`config.mk`:
```
export PLATFORM = ihp-sg13g2
export DESIGN_NAME = vector_sqrt_seq
export DESIGN_NICKNAME = d
export VERILOG_FILES = /design/src/rtl/vector_pkg.sv /design/src/rtl/lane_pick.sv /design/src/rtl/vector_sqrt_seq.sv
export SDC_FILE = /design/constraint.sdc
export NUM_CORES = 1
export LEC_CHECK = 0
export ABC_AREA = 1
export BUFFER_PORTS_ARGS = -buffer_cell sg13g2_buf_2
export CORE_UTILIZATION = 40
export DETAILED_ROUTE_END_ITERATION = 6
export HOLD_SLACK_MARGIN = 0.06
export PLACE_DENSITY = 0.64
export SLEW_MARGIN = 20
export SYNTH_ARGS = -nofsm -noshare
export SYNTH_HDL_FRONTEND = slang
export SYNTH_HIERARCHICAL = 1
export SYNTH_SLANG_ARGS = --single-unit
```
`constraint.sdc`:
```
create_clock -name CLK -period 2.85 [get_ports CLK]
set_clock_uncertainty 0.2 [all_clocks]
set_input_delay 0.1425 -clock CLK [delete_from_list [all_inputs] [get_ports CLK]]
set_output_delay 0.1425 -clock CLK [all_outputs]
set_load 0.02 [all_outputs]
```
`src/rtl/vector_pkg.sv`:
```
// Shared vector-datapath types: fp16 lane type and the sqrt lane-sequencer state encoding.
package vector_pkg;

    typedef logic [15:0] fp16_t;

    localparam int VSQ_LANES_DEFAULT = 16;

    typedef enum logic [1:0] {
        IDLE,
        ISSUE,
        WAIT,
        DONE
    } vsq_state_t;

endpackage

```
`src/rtl/lane_pick.sv`:
```
// Priority pick of the lowest set bit of a pending-lane mask.
module lane_pick #(
    parameter int LANES = 16
) (
    input  logic [LANES-1:0]         pending,
    output logic [$clog2(LANES)-1:0] cur,
    output logic                     any
);

    localparam int IDX_W = $clog2(LANES);

    // NOTE: cur gets a default before the loop so an all-zero mask cannot infer a latch.
    always_comb begin
        cur = '0;
        for (int i = LANES - 1; i >= 0; i--) begin
            if (pending[i]) cur = IDX_W'(i);
        end
    end

    assign any = |pending;

endmodule

```
`src/rtl/vector_sqrt_seq.sv`:
```
// Issues the active lanes of one fp16 vector to a single-outstanding sqrt unit, lowest lane first,
// and returns the completed vector; masked lanes pass through untouched.
module vector_sqrt_seq
    import vector_pkg::*;
#(
    parameter int LANES = VSQ_LANES_DEFAULT
) (
    input  logic                    CLK,
    input  logic                    RST,
    input  logic                    vec_valid_in,
    output logic                    vec_ready_out,
    input  fp16_t [LANES-1:0]       vec_in,
    input  logic  [LANES-1:0]       lane_mask,
    input  logic                    sq_ready_in,
    output logic                    sq_valid_out,
    output fp16_t                   sq_data_out,
    input  logic                    sq_valid_in,
    input  fp16_t                   sq_data_in,
    output logic                    vec_valid_out,
    input  logic                    vec_ready_in,
    output fp16_t [LANES-1:0]       vec_out,
    output logic                    stray_err
);

    localparam int IDX_W = $clog2(LANES);

    vsq_state_t        state;
    logic [LANES-1:0]  pending;
    fp16_t [LANES-1:0] res_buf;
    logic [IDX_W-1:0]  inflight;
    logic [IDX_W-1:0]  cur;
    logic              any;

    lane_pick #(.LANES(LANES)) u_pick (
        .pending (pending),
        .cur     (cur),
        .any     (any)
    );

    assign vec_ready_out = (state == IDLE);
    assign vec_valid_out = (state == DONE);
    assign sq_valid_out  = (state == ISSUE) && sq_ready_in;
    assign sq_data_out   = res_buf[cur];
    assign vec_out       = res_buf;

    // NOTE: all state uses non-blocking assignments so every read in this block sees pre-edge values.
    always_ff @(posedge CLK) begin
        if (RST) begin
            state     <= IDLE;
            pending   <= '0;
            // NOTE: the result buffer is reset so sq_data_out and vec_out never carry X.
            res_buf   <= '0;
            inflight  <= '0;
            stray_err <= 1'b0;
        end else begin
            // A result outside WAIT has no owner lane; flag it and drop the data.
            if (sq_valid_in && state != WAIT) stray_err <= 1'b1;

            case (state)
                IDLE: begin
                    if (vec_valid_in) begin
                        res_buf <= vec_in;
                        pending <= lane_mask;
                        state   <= (|lane_mask) ? ISSUE : DONE;
                    end
                end
                ISSUE: begin
                    if (sq_ready_in) begin
                        pending[cur] <= 1'b0;
                        inflight     <= cur;
                        state        <= WAIT;
                    end
                end
                WAIT: begin
                    // pending already excludes the in-flight lane, so 'any' means more work remains.
                    if (sq_valid_in) begin
                        res_buf[inflight] <= sq_data_in;
                        state             <= any ? ISSUE : DONE;
                    end
                end
                DONE: begin
                    if (vec_ready_in) state <= IDLE;
                end
                default: state <= IDLE;
            endcase
        end
    end

endmodule
```
==> reports/results.ini, run 1 <==
[clock_tree]
numCtsBuffers=44
clock_latency_ns=0.28
cts_sinks=279
cts_buffer_depth=3
cts_htree_levels=3
cts_tree=done
clkTransAtPathRegs_ns=0.03
cts-root-buf=buf_16

[sta]
postLayoutSetupSlackWorst_ns=0.212
fin_crit_sh_pct=92.6
worstMarginPinSlew_ns=0.418
drv_fanout=0
max_freq_mhz=379
setup_violations=0
final_hold_viol_count=0
max-slew-margin-rel_pct=83.3
finalCriticalPeriod_ns=2.64
final_max_slew_viol_count=0
rsz0062_at_grt=no
setup_tns_ns=0

[worst_setup_path]
path_class=flop to output pin
crit_chain=inv_2 > nand2_1 > o21ai_1 > nand3_1 > nand3_1 > nand3_1 > a21oi_2 > buf_2 > buf_1 > buf_1 > buf_1 > nand3_1 > nand2_1 > nor2_1 > nor2_1 > nor2_1 > nand2_1 > buf_2
critPathMaxStageDelay_ns=0.19
crit_arrival_ns=2.30
end_kind=output pin
crit_top_cell=nand3_1
crit_fanout=7
crit_slowest_cell=buf_1
cp.required_ns=2.51
crit_path_start_kind=flop

[hold_path]
hold_path_class=flop to flop

[route]
drt_iter0_markers=1549
wl_mm=135
wl_per_cell_um=34.0
drc=0
vias=22000
postRouteAntennaNets=0
dr.pass1.iters=5
drt-vias-per-instance=5.52

[die]
core_area_um2=97000
die_w_um=349
design.die.area_um2=122000
die_h_um=349
ios=570
start_util_pct=40.5
tap_cells=0
rows=82

[placement]
pre_cts_slack_ns=0.312
gp_congestion=0.607
hpwlAfterDp_mm=110
io_buffers=569

[synthesis]
yosysWarnings=4
synth_area_leaders=dfrbpq_1 (35%), nand2_1 (10%), nand2b_2 (5.7%)
ys_types=26
synthCells=2698
synth_top_area_share_pct=34.7
netlist_area_um2=39300
ys_seq_area_share_pct=34.7
synth_top_cell_by_area=dfrbpq_1
ys_ff_latch=279
syn_area_per_cell_um2=14.6

[power_and_ir_drop]
ir_worst_vdd_mv=10.6
leakage_nw=3240
powerDensity_nw_per_um2=338

[cells_and_area]
drive_above_1_share_pct=36.6
final_common_cell=buf_2
finalNetCount=4274
area_growth_pct=31.0
n_antenna_cell=0
layout_common_cells=buf_2 (610), nand2_1 (550), dlygate4sd3_1 (319)

[global_routing]
grt.overflow.total=0
antenna_found_initial=0
track_usage_pct=14.1
grt_pass1_vias=21600
grt_max_degree=9
grt_pass1_wl_mm=186

[run]
drv_cap=0

[run_status]
status=completed

-- where the power goes --
part	internal (W)	total (W)	switching, W
sequential	0.00635	0.00708	0.000728
clock	0.00250	0.00381	0.00131
combinational	0.00270	0.00651	0.00381
-- registers in the layout, indices dropped and copies added (netlist names) --
name,flops
pending,16
vec_out,256
state,2
stray_err,1
inflight,4
-- worst paths after layout --
path	to	cells past startpoint	slack, ns	start
setup reg to reg	pending[15]	23	0.37	pending[14]
setup / recovery	sq_data_out[13]	18	0.21	pending[12]
hold reg to reg	stray_err	2	0.1	stray_err
hold / removal	stray_err	2	0.1	stray_err
-- synthesized netlist by cell type --
master,instances
nor2_2,185
inv_8,11
buf_16,41
nor3_2,10
nor2_1,282
o21ai_1,58
a21oi_2,83
buf_8,79
nand2b_2,154
nand2b_1,88
nor2b_1,99
nor3_1,10
tiehi,1
a21oi_1,152
nor4_1,1
nand2_2,176
inv_4,10
buf_2,50
dfrbpq_1,279
buf_4,26
nor2b_2,144
nand2_1,553
buf_1,22
inv_2,8
nand3_1,136
inv_1,40
-- layer usage --
layer,GRT usage (%),wire length (µm),vias to the layer above
Metal5,0,74,-
Metal4,1.17,8540,17
Metal3,23.5,63200,863
Metal2,32.5,63700,10200
Metal1,-,-,10900
-- cell type report --
| cell class | count | area (µm²) |
|---|---|---|
| clock buffer | 49 | 2220 |
| clock inverter | 1 | 5.44 |
| fill | 5578 | 45500 |
| inverter | 69 | 584 |
| multi-input combinational | 2131 | 20400 |
| sequential | 279 | 13700 |
| tie | 279 | 2020 |
| timing repair buffer | 1176 | 12600 |
-- critical path, delay by kind of cell (launching register included) --
family / cells / cell delay, ns
and+or+nand+nor: 10 / 0.74
AOI/OAI and AO/OA: 2 / 0.21
DFF: 1 / 0.18
buffers and inverters: 6 / 0.86
-- cell families after synthesis --
group	after synthesis	share of synthesized area (%)
other	1	0.0185
buffers and inverters	287	13.5
AND/OR/NAND/NOR	1838	43.9
AO/OA/AOI/OAI	293	7.91
flip-flops	279	34.7
-- per-stage QoR --
stage / cell area [µm²] / hold WS, ns / cells / utilization (%) / power [W]
floorplan: 41400 / 0.0570 / 2976 / - / 0.0116
global placement: 44000 / 0.0736 / 3614 / 45.4 / 0.0131
detailed placement: 44000 / 0.0946 / 3614 / 45.4 / 0.0131
CTS: 51500 / 0.0601 / 3983 / 53.0 / 0.0173
global route: 51500 / 0.0870 / 3984 / 53.1 / 0.0181
finish: 51500 / 0.0993 / 3984 / 53.1 / 0.0174
-- repair_timing --
item                                    CTS  global route
resized for setup                         1            22
setup buffers                             0             1
hold endpoints to repair                275             0
endpoints found under the setup margin    4            16
hold buffers                            319             0
cloned                                    0             0
pin swaps                                 0             1
Power figures use the tool's default switching activity.
==> inputs of run 2 (changes only) <==
BUFFER_PORTS_ARGS = -buffer_cell sg13g2_buf_4   (was -buffer_cell sg13g2_buf_2)
==> reports/results.ini, run 2 (synthesis results as in run 1) <==
[clock_tree]
cts_htree_levels=3  ; unchanged
numCtsBuffers=44  ; unchanged
clkTransAtPathRegs_ns=0.03  ; about the same
cts_buffer_depth=3  ; unchanged
cts_sinks=279  ; unchanged
cts-root-buf=buf_16  ; unchanged
clock_latency_ns=0.29  ; was 0.28 ns
cts_tree=done  ; unchanged

[worst_setup_path]
critical_path_buf_inv_count=6  ; unchanged
cp_top_family=simple AND/OR/NAND/NOR gates  ; was buffers and inverters
critPathMaxStageDelay_ns=0.20  ; was 0.19 ns
crit_fanout=8  ; was 7
cp.required_ns=2.51  ; about the same
end_kind=output pin  ; unchanged
crit_path_start_kind=flop  ; unchanged
crit_top_cell=nand2_2  ; was nand3_1
crit_slowest_cell=dfrbpq_1  ; was buf_1
crit_arrival_ns=2.25  ; was 2.30 ns
path_class=flop to output pin  ; unchanged

[route]
dr.pass1.iters=5  ; unchanged
drt_iter0_markers=1469  ; was 1,549
wl_per_cell_um=33.8  ; was 34.0 µm
drc=0  ; unchanged
vias=21500  ; was 22,000
wl_mm=135  ; about the same
postRouteAntennaNets=0  ; unchanged
metal4_length_mm=5.80  ; was 8.54 mm
drt-metal2-wl_mm=65.5  ; was 63.7 mm
drt-vias-per-instance=5.37  ; was 5.52
metal3_length_mm=63.6  ; was 63.2 mm

[die]
start_util_pct=40.5  ; unchanged
rows=82  ; unchanged
ios=570  ; unchanged
core_area_um2=97000  ; unchanged
die_w_um=349  ; unchanged
tap_cells=0  ; unchanged
die_h_um=349  ; unchanged
design.die.area_um2=122000  ; unchanged

[power_and_ir_drop]
sequentialPowerShare_pct=39.3  ; was 40.7%
switching_share_pct=32.9  ; was 33.6%
p_comb_share_pct=39.4  ; was 37.4%
powerDensity_nw_per_um2=327  ; was 338 nW/µm²
ir_worst_vdd_mv=17.1  ; was 10.6 mV
p_sw_w=0.00590  ; was 0.00585 W
power_frac_clock_pct=21.3  ; was 21.9%
cellInternalPower_w=0.0121  ; was 0.0115 W
leakage_nw=3110  ; was 3240 nW

[run]
drv_cap=0  ; unchanged

[placement]
io_buffers=569  ; unchanged
hpwlAfterDp_mm=110  ; about the same
gp_congestion=0.609  ; was 0.607

[sta]
setup_tns_ns=0  ; unchanged
fin_crit_sh_pct=90.8  ; was 92.6%
max-slew-margin-rel_pct=75.4  ; was 83.3%
max_freq_mhz=386  ; was 379 MHz
final_max_slew_viol_count=0  ; unchanged
final_hold_viol_count=0  ; unchanged
worstMarginPinSlew_ns=0.616  ; was 0.418 ns
setup_violations=0  ; unchanged
finalCriticalPeriod_ns=2.59  ; was 2.64 ns
rsz0062_at_grt=no  ; unchanged
drv_fanout=0  ; unchanged

[global_routing]
grt_pass1_vias=22100  ; was 21,600
track_usage_pct=14.2  ; was 14.1%
grt.overflow.total=0  ; unchanged
antenna_found_initial=1  ; was 0
grt_max_degree=9  ; unchanged
grt_pass1_wl_mm=188  ; was 186 mm

[cells_and_area]
post-route-util_pct=56.6  ; was 53.1%
drive_above_1_share_pct=36.4  ; was 36.6%
area_growth_pct=39.5  ; was 31.0%
n_antenna_cell=0  ; unchanged
nFillCells=5425  ; was 5,578
layout_common_cells=buf_4 (573), nand2_1 (551), dlygate4sd3_1 (330)  ; was buf_2 (610), nand2_1 (550), dlygate4sd3_1 (319)
largest_reg_flops=256  ; unchanged
final_common_cell=buf_4  ; was buf_2
finalNetCount=4289  ; was 4,274

[hold_path]
hold_path_class=flop to flop  ; unchanged

[run_status]
status=completed  ; unchanged

==> run 2: changes by cell type in the layout (fill, tap and decap cells not counted), sizes merged <==
cell	previous run	this run
dlygate4sd3	319	330
buf	906	910
==> run 2: cell type report <==
class	count	area [µm²]	area share, %
clock buffers	49	2220	4.05
clock inverters	1	5.44	0.00992
multi-input cells	2131	20400	37.2
repair buffers	1191	16000	29.1
flip-flops and latches	279	13700	24.9
tie cells	279	2020	3.69
inverters	69	584	1.06
==> run 2: per-layer routing <==
| metal | GRT usage [%] | share of wire [%] |
|---|---|---|
| Metal5 | 0.0253 | 0.12 |
| Metal4 | 0.748 | 4.3 |
| Metal3 | 24.0 | 47 |
| Metal2 | 32.6 | 49 |
==> run 2: path summary, 6_finish.rpt <==
kind	slack (ns)	cells past startpoint	startpoint	endpoint
setup reg to reg	0.34	13	state[1]	vec_out[219]
hold / removal	0.11	2	pending[1]	pending[1]
hold reg to reg	0.11	2	pending[1]	pending[1]
setup / recovery	0.26	26	pending[14]	sq_data_out[15]
==> run 2: power by group through the flow <==
stage	sequential [W]	combinational [W]	clock [W]
after floorplan	0.00707	0.00449	0
after global placement	0.00710	0.00652	0
after detailed placement	0.00709	0.00657	0
after CTS	0.00705	0.00697	0.00383
after global routing	0.00712	0.00762	0.00398
final	0.00705	0.00708	0.00383
==> run 2: through the flow <==
step	setup WS (ns)	hold slack, ns	std cells	total power [W]	cell area (µm²)
after global placement	0.329	0.0729	3615	0.0136	47100
after floorplan	1.04	0.0570	2976	0.0116	41400
final	0.262	0.109	3999	0.0180	54900
after global routing	0.00761	0.0935	3999	0.0187	54900
after detailed placement	0.328	0.0775	3615	0.0137	47100
after CTS	0.0258	0.0657	3996	0.0179	54800
==> run 2: tightest hold or removal path: cells and delay by family, from the launching register on <==
family | cells | cell delay [ns]
flip-flops | 1 | 0.18
AO/OA/AOI/OAI | 1 | 0.05
AND/OR/NAND/NOR | 1 | 0.04
==> run 2: timing repair <==
action                                  4_1_cts  5_1_grt
setup buffers                                 1        3
hold buffers                                330        0
resized for setup                             3       25
hold endpoints to repair                    275        0
cloned                                        0        0
pin swaps                                     1        1
endpoints found under the setup margin        4       16
==> inputs of run 3 (changes only) <==
BUFFER_PORTS_ARGS = -buffer_cell sg13g2_buf_2   (was -buffer_cell sg13g2_buf_4)
CORE_UTILIZATION = 59   (was 40)
PLACE_DENSITY = 0.91   (was 0.64)
SYNTH_HIERARCHICAL = default   (was 1)
==> reports/results.ini, run 3 <==
[clock_tree]
numCtsBuffers=44  ; unchanged
cts_tree=done  ; unchanged
cts_htree_levels=3  ; unchanged
cts_sinks=279  ; unchanged
cts_buffer_depth=3  ; unchanged
clkTransAtPathRegs_ns=0.03  ; about the same
cts-root-buf=buf_8  ; was buf_16
clock_latency_ns=0.31  ; was 0.29 ns

[power_and_ir_drop]
leakage_nw=1040  ; was 3110 nW
ir_worst_vdd_mv=13.2  ; was 17.1 mV
power_w=0.0256  ; was 0.0180 W
powerDensity_nw_per_um2=554  ; was 327 nW/µm²

[sta]
max-slew-margin-rel_pct=82.1  ; was 75.4%
worstMarginPinSlew_ns=0.449  ; was 0.616 ns
setup_violations=0  ; unchanged
final_max_slew_viol_count=0  ; unchanged
drv_fanout=0  ; unchanged
max_freq_mhz=357  ; was 386 MHz
postLayoutSetupSlackWorst_ns=0.0507  ; was 0.262 ns
finalCriticalPeriod_ns=2.80  ; was 2.59 ns
rsz0062_at_grt=yes  ; was no
final_hold_viol_count=0  ; unchanged
fin_crit_sh_pct=98.2  ; was 90.8%

[worst_setup_path]
cp_top_family=simple AND/OR/NAND/NOR gates  ; unchanged
worstSetupPathDepth=20  ; was 26
crit_chain=inv_8 > nand2_2 > o21ai_1 > nand3_1 > nand3_1 > nand3_1 > a21oi_2 > nand3_1 > buf_4 > buf_4 > buf_2 > buf_2 > nor2_1 > a21oi_1 > nand2_1 > nor2_1 > nor2_1 > nor2_1 > nand2_1 > buf_2
crit_path_start_kind=flop  ; unchanged
cp.required_ns=2.51  ; about the same
rr_worst_depth=15  ; was 13
path_class=flop to output pin  ; unchanged
end_kind=output pin  ; unchanged
critPathMaxStageDelay_ns=0.23  ; was 0.20 ns
critical_path_buf_inv_count=6  ; unchanged
crit_slowest_cell=dfrbpq_1  ; unchanged
crit_arrival_ns=2.46  ; was 2.25 ns
crit_fanout=6  ; was 8

[placement]
gp_congestion=0.620  ; was 0.609
placedCellCount=3347  ; was 3,615
io_buffers=569  ; unchanged
pre_cts_slack_ns=0.175  ; was 0.328 ns
hpwlAfterDp_mm=94.3  ; was 110 mm

[route]
dr.pass1.iters=5  ; unchanged
vias=24700  ; was 21,500
wl_mm=138  ; was 135 mm
postRouteAntennaNets=0  ; unchanged
drc=0  ; unchanged
drt_iter0_markers=3155  ; was 1,469
drt-vias-per-instance=6.67  ; was 5.37
wl_per_cell_um=37.2  ; was 33.8 µm

[cells_and_area]
finalNetCount=4001  ; was 4,289
layout_common_cells=buf_2 (593), o21ai_1 (489), inv_1 (450)  ; was buf_4 (573), nand2_1 (551), dlygate4sd3_1 (330)
area_growth_pct=39.9  ; was 39.5%
final_cells=3711  ; was 3,999
n_antenna_cell=0  ; unchanged
drive_above_1_share_pct=21.2  ; was 36.4%
largest_reg_flops=256  ; unchanged
final_common_cell=buf_2  ; was buf_4
post-route-util_pct=83.5  ; was 56.6%

[die]
ios=570  ; unchanged
rows=62  ; was 82
design.die.area_um2=73700  ; was 122,000 µm²
die_h_um=272  ; was 349 µm
die_w_um=272  ; was 349 µm
tap_cells=0  ; unchanged
core_area_um2=55300  ; was 97,000 µm²
start_util_pct=59.6  ; was 40.5%

[synthesis]
ys_types=30  ; was 26
yosysMostFrequentCell=o21ai_1  ; was nand2_1
synthFlopType=dfrbpq_1  ; unchanged
yosysWarnings=1  ; was 4
synth_area_leaders=dfrbpq_1 (41%), o21ai_1 (13%), a21oi_1 (11%)  ; was dfrbpq_1 (35%), nand2_1 (10%), nand2b_2 (5.7%)
ys_seq_area_share_pct=41.4  ; was 34.7%
netlist_area_um2=33000  ; was 39,300 µm²
syn_area_per_cell_um2=13.5  ; was 14.6 µm²
synth_common_cells=o21ai_1 (489), inv_1 (449), a21oi_1 (386)  ; was nand2_1 (553), nor2_1 (282), dfrbpq_1 (279)
synth_top_area_share_pct=41.4  ; was 34.7%
synth_top_cell_by_area=dfrbpq_1  ; unchanged
synthCells=2451  ; was 2,698
ys_ff_latch=279  ; unchanged

[run_status]
status=completed  ; unchanged

[global_routing]
track_usage_pct=23.5  ; was 14.2%
grt_max_degree=9  ; unchanged
grt_pass1_wl_mm=191  ; was 188 mm
antenna_found_initial=0  ; was 1
grt.overflow.total=0  ; unchanged
grt_pass1_vias=22500  ; was 22,100

[hold_path]
holdPathStages=2  ; unchanged
hold_path_class=flop to flop  ; unchanged

[run]
drv_cap=0  ; unchanged

[run 3: cells by family after synthesis]
family / count (synthesis) / synth area share (%)
AO/OA/AOI/OAI: 896 / 24.9
buffers and inverters: 689 / 18.5
AND/OR/NAND/NOR: 586 / 15.2
flip-flops: 279 / 41.4
other: 1 / 0.0220
[run 3: path summary, 6_finish.rpt]
path	from	end	slack, ns
worst max-delay path	pending[13]	sq_data_out[2]	0.05
worst min-delay path	vec_out[92]	vec_out[92]	0.11
worst min register to register	vec_out[92]	vec_out[92]	0.11
worst max register to register	state[0]	vec_out[217]	0.08
[run 3: layer usage]
layer	up-vias	global-route usage [%]	wire, µm
Metal1	10300	-	-
Metal2	11300	53.7	55100
Metal3	2979	32.3	53300
Metal4	169	11.0	28800
Metal5	-	0.122	961
[run 3: what timing repair did]
action | CTS | global route
endpoints found under the setup margin | 16 | 141
pin swaps | 1 | 7
setup buffers | 3 | 21
gates cloned | 0 | 0
hold buffers | 291 | 0
endpoints found under the hold margin | 276 | 0
gates resized for setup | 0 | 29
[run 3: stage by stage]
| stage | hold slack [ns] | area (µm²) | TNS (ns) |
|---|---|---|---|
| 2_1_floorplan | 0.0609 | 35000 | 0 |
| 3_3_place_gp | 0.0710 | 39000 | 0 |
| 3_5_place_dp | 0.0756 | 39000 | 0 |
| 4_1_cts | 0.0720 | 45800 | 0 |
| 5_1_grt | 0.113 | 46200 | -0.184 |
| 6_report | 0.112 | 46200 | 0 |
[run 3: final cells by class]
class | instances | area, µm²
clock buffer | 49 | 2030
clock inverter | 1 | 5.44
fill | 1813 | 9160
inverter | 475 | 3010
multi-input combinational | 1482 | 13300
sequential | 279 | 13700
tie | 279 | 2020
timing repair buffer | 1146 | 12200
[run 3: tightest hold or removal path, cell delays in order, from the launching register on]
cell,delay [ns]
dfrbpq_1,0.19
inv_1,0.04
a21oi_1,0.05
[run 3: report_power, final]
group / switching, W / internal, W
Sequential: 0.00126 / 0.00791
Combinational: 0.00875 / 0.00408
Clock: 0.00131 / 0.00227
